**config.mk**
```make
export PLATFORM = asap7
export DESIGN_NAME = multicycle_control
export DESIGN_NICKNAME = d
export VERILOG_FILES = /design/src/rtl/multicycle_control.sv
export SDC_FILE = /design/constraint.sdc
export NUM_CORES = 1
export LEC_CHECK = 0
export BUFFER_PORTS_ARGS = -buffer_cell BUFx2_ASAP7_75t_R
export CAP_MARGIN = 30
export CORE_MARGIN = 2
export CORE_UTILIZATION = 55
export CORNER = WC
export CTS_CLUSTER_SIZE = 24
export DETAILED_ROUTE_END_ITERATION = 12
export HOLD_SLACK_MARGIN = 6.0
export PLACE_DENSITY = 0.82
export RECOVER_POWER = 25
export SLEW_MARGIN = 20
export SYNTH_ARGS = -nofsm -noshare
export SYNTH_HDL_FRONTEND = slang
export SYNTH_SLANG_ARGS = --single-unit
```
**constraint.sdc**
```tcl
# times in ps, capacitances in fF
create_clock -name clk -period 990 [get_ports clk]
set_input_delay 99 -clock clk [delete_from_list [all_inputs] [get_ports clk]]
set_output_delay 99 -clock clk [all_outputs]
set_load 5 [all_outputs]
```
**src/rtl/multicycle_control.sv**
```systemverilog
// Main control FSM for the multicycle RV32I-subset core: sequences fetch/decode/execute,
// drives ALU_Control and datapath selects, stalls on mem_ready and counts retired instructions.
module multicycle_control #(
  parameter int unsigned CNT_W = 32
) (
  input  logic             clk,
  input  logic             rst_n,
  input  logic [6:0]       opcode,
  input  logic [2:0]       funct3,
  input  logic             funct7_5,
  input  logic             zero,
  input  logic             mem_ready,
  output logic             ALUOp1,
  output logic             ALUOp0,
  output logic [3:0]       funct,
  output logic             pc_write,
  output logic             ir_write,
  output logic             adr_src,
  output logic             mem_read,
  output logic             mem_write,
  output logic             reg_write,
  output logic [1:0]       alu_src_a,
  output logic [1:0]       alu_src_b,
  output logic [1:0]       result_src,
  output logic             instr_done,
  output logic             illegal,
  output logic [CNT_W-1:0] instret
);

  localparam logic [6:0] OP_LW   = 7'b0000011;
  localparam logic [6:0] OP_SW   = 7'b0100011;
  localparam logic [6:0] OP_R    = 7'b0110011;
  localparam logic [6:0] OP_I    = 7'b0010011;
  localparam logic [6:0] OP_BEQ  = 7'b1100011;

  typedef enum logic [3:0] {
    FETCH, DECODE, MEMADR, MEMREAD, MEMWB, MEMWRITE,
    EXECR, EXECI, ALUWB, BEQ, TRAP
  } state_t;

  state_t     state;
  state_t     state_next;
  logic [1:0] alu_op;
  logic       pc_write_raw;
  logic       ir_write_raw;
  logic       mem_write_raw;
  logic       reg_write_raw;
  logic       instr_done_raw;

  // State register
  always_ff @(posedge clk or negedge rst_n) begin
    if (!rst_n) state <= FETCH;
    else        state <= state_next;
  end

  // Next-state and Moore decode (a few enables qualified by mem_ready/zero)
  always_comb begin
    state_next     = state;
    alu_op         = 2'b00;
    pc_write_raw   = 1'b0;
    ir_write_raw   = 1'b0;
    mem_write_raw  = 1'b0;
    reg_write_raw  = 1'b0;
    instr_done_raw = 1'b0;
    adr_src        = 1'b0;
    mem_read       = 1'b0;
    alu_src_a      = 2'b00;
    alu_src_b      = 2'b00;
    result_src     = 2'b00;
    case (state)
      FETCH: begin
        mem_read     = 1'b1;
        alu_src_b    = 2'b10;
        result_src   = 2'b10;
        pc_write_raw = mem_ready;
        ir_write_raw = mem_ready;
        if (mem_ready) state_next = DECODE;
      end
      DECODE: begin
        alu_src_a = 2'b01;
        alu_src_b = 2'b01;
        case (opcode)
          OP_LW, OP_SW: state_next = MEMADR;
          OP_R:         state_next = EXECR;
          OP_I:         state_next = EXECI;
          OP_BEQ:       state_next = BEQ;
          default:      state_next = TRAP;
        endcase
      end
      MEMADR: begin
        alu_src_a  = 2'b10;
        alu_src_b  = 2'b01;
        state_next = (opcode == OP_LW) ? MEMREAD : MEMWRITE;
      end
      MEMREAD: begin
        mem_read = 1'b1;
        adr_src  = 1'b1;
        if (mem_ready) state_next = MEMWB;
      end
      MEMWB: begin
        reg_write_raw  = 1'b1;
        result_src     = 2'b01;
        instr_done_raw = 1'b1;
        state_next     = FETCH;
      end
      MEMWRITE: begin
        mem_write_raw  = 1'b1;
        adr_src        = 1'b1;
        instr_done_raw = mem_ready;
        if (mem_ready) state_next = FETCH;
      end
      EXECR: begin
        alu_src_a  = 2'b10;
        alu_op     = 2'b10;
        state_next = ALUWB;
      end
      EXECI: begin
        alu_src_a  = 2'b10;
        alu_src_b  = 2'b01;
        state_next = ALUWB;
      end
      ALUWB: begin
        reg_write_raw  = 1'b1;
        instr_done_raw = 1'b1;
        state_next     = FETCH;
      end
      BEQ: begin
        alu_src_a      = 2'b10;
        alu_op         = 2'b01;
        pc_write_raw   = zero;
        instr_done_raw = 1'b1;
        state_next     = FETCH;
      end
      TRAP:    state_next = TRAP;
      default: state_next = FETCH;
    endcase
  end

  // Architectural writes are suppressed for as long as reset is held
  assign pc_write   = rst_n & pc_write_raw;
  assign ir_write   = rst_n & ir_write_raw;
  assign mem_write  = rst_n & mem_write_raw;
  assign reg_write  = rst_n & reg_write_raw;
  assign instr_done = rst_n & instr_done_raw;

  assign ALUOp1 = alu_op[1];
  assign ALUOp0 = alu_op[0];
  assign funct  = {funct7_5, funct3};

  always_ff @(posedge clk or negedge rst_n) begin
    if (!rst_n)                  illegal <= 1'b0;
    else if (state_next == TRAP) illegal <= 1'b1;
  end

  always_ff @(posedge clk or negedge rst_n) begin
    if (!rst_n)          instret <= '0;
    else if (instr_done) instret <= instret + CNT_W'(1);
  end

endmodule

```
==> results.cfg, run 1 <==
[placed_design]
dpl.hpwl_um = 556
io_buffers = 58
globalplace.congestion = 0.553
pre_cts_slack_ps = 441

[route]
routed_wl_um = 688
vias = 2409
first_pass_iters = 4
drc = 0
drtAntennaViolNets = 0
avgRoutedWirePerCell_um = 1.79
drtIter0Drc = 56
via_per_inst = 6.27

[sta]
fin_ws_ps = 349
fmax_mhz = 1560
period_needed_ps = 641
max_slew_margin = 0.224
finalHoldViolations = 0
rsz0062_at_grt = no
fin_crit_sh = 0.647
finalSetupViolCount = 0
holdWs_ps = 63.3
tightest_slew_ps = 248
drv_slew = 0
setup_tns_ps = 0
fin_skew_ps = 7.23

[synthesis]
synthCells = 241
ys.warnings.count = 1
synthTopCellsByCount = INVx1, DFFASRHQNx1, XNOR2x2
ys_seq_area_frac = 0.419
synth_top_cell_by_area = DFFASRHQNx1
synth.distinct_cells = 32
synth_top_area_share = 0.419
synthArstFlopShare = 1.00
synthTopCellsByArea = DFFASRHQNx1, XNOR2x2, INVx1
synth-seq-cells = 37
ys.flop_type = DFFASRHQNx1
avgSynthCellArea_sq_um = 0.139
syn_area_sq_um = 33.5
synth_most_common_cell = INVx1

[final_layout]
nets = 343
area_delta_synth_final_pct = 20.8
nFillCells = 340
antennaDiodeCount = 0
layout-drive-gt1-share = 0.341

[job]
max_cap_viol_count = 0

[critical_path]
arrival_ps = 542
r2r_start = instret[0]
slowest_stage = DFFASRHQNx1
path_class = flip-flop to output pin
path_cells = INVx1, OR3x1, AO21x1, INVx2, BUFx2
r2r_cells = 5
required_ps = 891
cpPeakStageDelay_ps = 151
startpoint = state[3]
worstSetupEndpointType = output pin
crit_fanout = 13
cp-start-kind = flip-flop

[cts]
worstSkewPairLatency_ps = 77
clock-root-buffer = BUFx2
h-tree-depth = 2
cts.hold.buffers_added = 0
clk_path_buf_depth = 2
cts_tree = done
clock_sinks = 37
postCtsSetupRepairBufs = 0
post_cts_resized = 0
clk_pin_slew_ps = 49
numCtsBuffers = 5

[hold_path]
worstHoldPathType = input pin to asynchronous set/reset pin

[floorplan]
core_region_area_sq_um = 58.4
row_count = 28
die_area_sq_um = 139
die_h_um = 11.8
start_util = 0.573
pin_count = 67
die_x_um = 11.8

[power_and_ir_drop]
pwr-share-comb = 0.502
clkPwrFrac = 0.146
vdd.ir_drop.worst_v = 0.000927
power.net_switching_uw = 55.0
p_sw_frac = 0.451
p_per_area_nw_per_um2 = 3020
internal_power_uw = 66.5
power.leakage_nw = 446
seqPwrFrac = 0.352

[grt]
gr-usage-all-layers = 0.0598
grt_pass1_wl_um = 1080
grt_pass1_vias = 2229
grt-ovfl-total = 0
grt_max_degree = 40

[outcome]
status = complete, no violations
final timing paths:
kind | to | slack [ps]
max | instr_done | 349
min | instret[28] | 63
max reg2reg | instret[12] | 458
min reg2reg | illegal | 98
max in group asynchronous | instret[15] | 870
min in group clk | state[1] | 66
critical path: cells and delay by family (launching register included):
family	cells	cell delay, ps
AO/OA/AOI/OAI	1	63
flip-flops	1	151
AND/OR/NAND/NOR	1	71
buffers and inverters	3	177
layout by cell type (no fill, tap or decap), types with 6 or more instances in the layout:
cell type | synthesis | layout
AND2x2 | 12 | 12
AND3x1 | 15 | 15
AND4x1 | 6 | 6
AO21x1 | 11 | 11
BUFx2 | 13 | 64
DFFASRHQNx1 | 37 | 37
INVx1 | 44 | 44
NAND2x1 | 8 | 8
NOR2x1 | 8 | 8
OR3x1 | 15 | 15
OR4x1 | 6 | 6
TIEHIx1 | 1 | 37
XNOR2x1 | 8 | 8
XNOR2x2 | 20 | 20
cells by family (layout without fill, tap and decap cells):
| kind of cell | after synthesis | count (layout) | synth area share |
|---|---|---|---|
| simple gates | 89 | 89 | 0.260 |
| buf+inv | 59 | 110 | 0.0919 |
| flops | 37 | 37 | 0.419 |
| xor+xnor | 29 | 29 | 0.142 |
| compound gates | 26 | 26 | 0.0849 |
| other cells | 1 | 37 | 0.00131 |
sequential cells by signal (all words and copies together), names as in the netlist:
| signal | cells |
|---|---|
| state | 4 |
| illegal | 1 |
| instret | 32 |
power by group through the flow:
stage               clock, mW  sequential (mW)  combinational [mW]
finish                 0.0178           0.0429              0.0612
global route           0.0189           0.0436              0.0641
CTS                    0.0180           0.0429              0.0620
detailed placement          0           0.0438              0.0618
global placement            0           0.0436              0.0614
floorplan                   0           0.0389              0.0540
final cells by class:
type | count | area (sq um) | share of cell area
tap | 56 | 1.63 | 0.0404
clock buffer | 7 | 0.612 | 0.0151
multi-input combinational | 144 | 16.3 | 0.404
timing repair buffer | 58 | 4.23 | 0.105
tie | 37 | 1.62 | 0.0400
sequential | 37 | 14.0 | 0.347
inverter | 45 | 1.98 | 0.0490
stage by stage:
step / instances / power (mW) / instance area [sq um] / util
6_report: 384 / 0.122 / 40.4 / 0.693
5_1_grt: 384 / 0.127 / 40.4 / 0.693
4_1_cts: 384 / 0.123 / 40.4 / 0.693
3_5_place_dp: 377 / 0.106 / 39.8 / 0.682
3_3_place_gp: 377 / 0.105 / 39.8 / 0.682
2_1_floorplan: 277 / 0.0929 / 35.1 / -
metal layers:
metal | global-route usage | wire length (um) | vias to the layer above
M7 | 0 | 0 | -
M6 | 0 | 0 | 0
M5 | 0.0240 | 41 | 4
M4 | 0.0274 | 78 | 48
M3 | 0.125 | 345 | 156
M2 | 0.115 | 221 | 1280
M1 | - | - | 921
(Power assumes the default switching activity.)
==> run 2, diff against run 1 <==
--- a/config.mk
+++ b/config.mk
@@ -8,12 +8,12 @@
 export BUFFER_PORTS_ARGS = -buffer_cell BUFx2_ASAP7_75t_R
 export CAP_MARGIN = 30
 export CORE_MARGIN = 2
-export CORE_UTILIZATION = 55
+export CORE_UTILIZATION = 54
 export CORNER = WC
 export CTS_CLUSTER_SIZE = 24
 export DETAILED_ROUTE_END_ITERATION = 12
 export HOLD_SLACK_MARGIN = 6.0
-export PLACE_DENSITY = 0.82
+export PLACE_DENSITY = 0.81
 export RECOVER_POWER = 25
 export SLEW_MARGIN = 20
 export SYNTH_ARGS = -nofsm -noshare
==> constraint.sdc (replaced) <==
# times in ps, capacitances in fF
create_clock -name clk -period 650 [get_ports clk]
set_input_delay 65 -clock clk [delete_from_list [all_inputs] [get_ports clk]]
set_output_delay 65 -clock clk [all_outputs]
set_load 5 [all_outputs]
==> results.cfg, run 2 (synthesis gave the netlist of run 1 again) <==
[outcome]
status = complete, no violations

[power_and_ir_drop]
power.leakage_nw = 450
internal_power_uw = 102
p_sw_frac = 0.452
power.net_switching_uw = 84.3
seqPwrFrac = 0.331
p_per_area_nw_per_um2 = 4580
pwr-share-comb = 0.525
vdd.ir_drop.worst_v = 0.00137
clkPwrFrac = 0.144

[route]
via_per_inst = 6.28
dr_wl_m4_um = 77
wl_m3_um = 326
m2_length_um = 238
routed_wl_um = 674
vias = 2437
avgRoutedWirePerCell_um = 1.74
first_pass_iters = 2
drc = 0
drtIter0Drc = 45
drtAntennaViolNets = 0

[placed_design]
place_area_sq_um = 40.0
pre_cts_slack_ps = 125
io_buffers = 58
globalplace.congestion = 0.558
dpl.hpwl_um = 539

[grt]
grt_pass1_vias = 2279
grt_max_degree = 25
grt-ovfl-total = 0
grt_pass1_wl_um = 1080
gr-usage-all-layers = 0.0585

[critical_path]
required_ps = 585
path_class = flip-flop to output pin
crit_fanout = 14
worst-path-buf-inv = 2
cp-start-kind = flip-flop
path_cells = NOR2x1, OR3x1, AO21x1, INVx2, BUFx2
worstSetupEndpointType = output pin
arrival_ps = 513
cp_top_family = flip-flops
r2r_start = instret[0]
r2r_slack_ps = 117
slowest_stage = DFFASRHQNx1
startpoint = state[0]
cpPeakStageDelay_ps = 161

[cts]
worstSkewPairLatency_ps = 76
clock_sinks = 37
clk_pin_slew_ps = 47
postCtsSetupRepairBufs = 0
post_cts_resized = 0
clock-root-buffer = BUFx2
clk_path_buf_depth = 2
h-tree-depth = 2
numCtsBuffers = 5
cts_tree = done

[sta]
fin_skew_ps = 6.72
tightest_slew_ps = 165
period_needed_ps = 578
fin_crit_sh = 0.889
setup_tns_ps = 0
drv_slew = 0
finalSetupViolCount = 0
fmax_mhz = 1730
max_slew_margin = 0.486
fin_ws_ps = 72.4
finalHoldViolations = 0
rsz0062_at_grt = no

[final_layout]
layout-drive-gt1-share = 0.349
final_common_cell = BUFx2
regMostFlops = instret
largest_register_ffs = 32
multiInputGateArea_sq_um = 16.3
nFillCells = 314
nets = 347
antennaDiodeCount = 0
largestRegisters = instret: 32 flops, state: 4 flops, illegal: 1 flops
regArea_sq_um = 14.0
final_cell_mix = BUFx2, INVx1, DFFASRHQNx1, TIEHIx1, XNOR2x2
fin_area_sq_um = 40.7
area_delta_synth_final_pct = 21.6

[floorplan]
core_region_area_sq_um = 58.8
die_x_um = 11.9
pin_count = 67
start_util = 0.569
row_count = 28
die_h_um = 11.9
die_area_sq_um = 141

[job]
max_cap_viol_count = 0

[hold_path]
worstHoldPathType = input pin to asynchronous set/reset pin
[run 2: cell types whose count changed in the layout (fill, tap and decap cells not counted)]
cell | before | now
BUFx2 | 64 | 68
[run 2: final timing paths]
check / endpoint / cells after the start
max: instr_done / 5
min: instret[13] / 2
max reg2reg: instret[12] / 5
min reg2reg: illegal / 2
max in group asynchronous: instret[16] / 3
min in group clk: state[1] / 3
[run 2: power by group through the flow]
stage,Sequential (mW),Clock [mW],Combinational [mW]
floorplan,0.0592,0,0.0821
global placement,0.0628,0,0.0981
detailed placement,0.0631,0,0.0984
CTS,0.0617,0.0272,0.0988
global route,0.0624,0.0289,0.103
finish,0.0618,0.0269,0.0979
[run 2: cell type report]
| type | instances | area share |
|---|---|---|
| flip-flops and latches | 37 | 0.344 |
| inverters | 45 | 0.0487 |
| repair buffers | 62 | 0.111 |
| multi-input cells | 144 | 0.401 |
| tie cells | 37 | 0.0397 |
| clock buffers | 7 | 0.0150 |
| well taps | 56 | 0.0401 |
[run 2: routing by layer]
| layer | up-vias | track usage | part of all wire |
|---|---|---|---|
| M3 | 166 | 0.118 | 0.48 |
| M4 | 47 | 0.0274 | 0.11 |
| M2 | 1295 | 0.123 | 0.35 |
| M5 | 2 | 0.0169 | 0.047 |
| M7 | - | 0 | 0 |
| M1 | 927 | - | - |
| M6 | 0 | 0.000446 | 0 |
[run 2: worst register-to-register path, delay by kind of cell, from the launching register on]
family	cells	stage delay [ps]
flops	1	122
xor+xnor	1	22
simple gates	3	291
compound gates	1	70
[run 2: stage by stage]
stage	utilization	power [mW]	hold WS, ps	cells
detailed placement	0.681	0.161	85.5	380
floorplan	-	0.141	36.8	277
global route	0.693	0.194	9.55	388
CTS	0.693	0.188	13.3	388
finish	0.693	0.187	13.3	388
global placement	0.681	0.161	83.7	380
[run 2: repair_timing]
action | CTS | global route
hold buffers | 1 | 0
setup endpoints to repair | 0 | 0
hold endpoints to repair | 13 | 0
==> run 3, diff against run 2 <==
--- a/config.mk
+++ b/config.mk
@@ -8,12 +8,14 @@
 export BUFFER_PORTS_ARGS = -buffer_cell BUFx2_ASAP7_75t_R
 export CAP_MARGIN = 30
 export CORE_MARGIN = 2
-export CORE_UTILIZATION = 54
+export CORE_UTILIZATION = 55
 export CORNER = WC
+export CTS_BUF_LIST = BUFx8_ASAP7_75t_R
 export CTS_CLUSTER_SIZE = 24
 export DETAILED_ROUTE_END_ITERATION = 12
 export HOLD_SLACK_MARGIN = 6.0
-export PLACE_DENSITY = 0.81
+export MAX_ROUTING_LAYER = M5
+export PLACE_DENSITY = 0.82
 export RECOVER_POWER = 25
 export SLEW_MARGIN = 20
 export SYNTH_ARGS = -nofsm -noshare
==> constraint.sdc (replaced) <==
# times in ps, capacitances in fF
create_clock -name clk -period 671 [get_ports clk]
set_input_delay 67.1 -clock clk [delete_from_list [all_inputs] [get_ports clk]]
set_output_delay 67.1 -clock clk [all_outputs]
set_load 5 [all_outputs]
==> results.cfg, run 3 (synthesis gave the netlist of run 1 again) <==
[hold_path]
worstHoldPathType = input pin to asynchronous set/reset pin

[power_and_ir_drop]
p_per_area_nw_per_um2 = 4730
vdd.ir_drop.worst_v = 0.00124
power.leakage_nw = 458

[final_layout]
nets = 345
final_common_cell = BUFx2
final_cell_mix = BUFx2, INVx1, DFFASRHQNx1, TIEHIx1, XNOR2x2
largestRegisters = instret: 32 flops, state: 4 flops, illegal: 1 flops
regMostFlops = instret
layout-drive-gt1-share = 0.347
antennaDiodeCount = 0
largest_register_ffs = 32
area_delta_synth_final_pct = 22.6

[cts]
clk_path_buf_depth = 2
clock-root-buffer = BUFx8
clk_pin_slew_ps = 25
numCtsBuffers = 5
clock_sinks = 37
postCtsSetupRepairBufs = 0
worstSkewPairLatency_ps = 68
post_cts_resized = 0
cts.hold.buffers_added = 0
h-tree-depth = 2
cts_tree = done

[floorplan]
core_region_area_sq_um = 58.4
row_count = 28
pin_count = 67
start_util = 0.573
die_area_sq_um = 139
die_x_um = 11.8
die_h_um = 11.8

[sta]
finalSetupViolCount = 0
setup_tns_ps = 0
max_slew_margin = 0.469
finalHoldViolations = 0
fmax_mhz = 1690
fin_skew_ps = 4.68
tightest_slew_ps = 170
fin_crit_sh = 0.883
fin_ws_ps = 78.4
period_needed_ps = 593
rsz0062_at_grt = no
drv_slew = 0

[critical_path]
r2r_start = instret[0]
crit_fanout = 13
cp-endpoint = instr_done
r2r-end = instret[12]
required_ps = 604
arrival_ps = 526
worstSetupEndpointType = output pin
cp-start-kind = flip-flop
r2r_slack_ps = 144
startpoint = state[3]
path_class = flip-flop to output pin
r2r_cells = 5

[placed_design]
globalplace.congestion = 0.622
io_buffers = 58
pre_cts_slack_ps = 147
dpl.hpwl_um = 555

[route]
drtIter0Drc = 71
m2_length_um = 229
routed_wl_um = 695
avgRoutedWirePerCell_um = 1.80
drtAntennaViolNets = 0
wl_m3_um = 339
drc = 0
vias = 2473
via_per_inst = 6.39
first_pass_iters = 2
dr_wl_m4_um = 78

[grt]
grt-ovfl-total = 0
grt_pass1_wl_um = 1080
grt_max_degree = 25
grt_pass1_vias = 2291
gr-usage-all-layers = 0.0778

[job]
max_cap_viol_count = 0

[outcome]
status = complete, no violations
[run 3: cell count changes in the layout (fill, tap and decap cells not counted), sizes merged]
cell  previous run  this run
INV             45        48
BUF             69        65
[run 3: how the worst min path moves through the flow]
stage	start	endpoint	slack [ps]
after floorplan	rst_n	illegal	39
after global placement	rst_n	instret[1]	87
after detailed placement	rst_n	instret[7]	86
after CTS	rst_n	instret[1]	8
after global routing	rst_n	instret[0]	9
final	rst_n	instret[7]	5
[run 3: routing by layer]
metal | track usage | vias up | share of wire
M1 | - | 923 | -
M2 | 0.120 | 1356 | 0.33
M3 | 0.120 | 148 | 0.49
M4 | 0.0240 | 46 | 0.11
M5 | 0.0285 | 0 | 0.069
M6 | - | 0 | 0
M7 | - | - | 0
[run 3: area by class of cell]
type	instances	area [sq um]
fill	338	17.3
timing repair buffer	60	4.37
tie	37	1.62
clock buffer	5	0.875
clock inverter	3	0.204
tap	56	1.63
sequential	37	14.0
multi-input combinational	144	16.3
inverter	45	1.98
[run 3: stage by stage]
step	instance area (sq um)	hold WS (ps)	cells	power [mW]	util
global placement	40.0	86.9	379	0.155	0.685
CTS	41.0	8.43	387	0.194	0.703
global route	41.0	9.21	387	0.200	0.703
finish	41.0	5.08	387	0.194	0.703
detailed placement	40.0	86.5	379	0.156	0.685
floorplan	35.1	38.9	277	0.137	-
[run 3: worst max-delay path, cell delays in order (launching register included)]
cell,delay [ps]
DFFASRHQNx1,142
INVx1,72
OR3x1,72
AO21x1,63
INVx2,50
BUFx2,57
[run 3: power breakdown]
part,internal [mW],switching (mW)
clock,0.0210,0.0184
combinational,0.0371,0.0558
sequential,0.0505,0.0107
total,0.109,0.0848
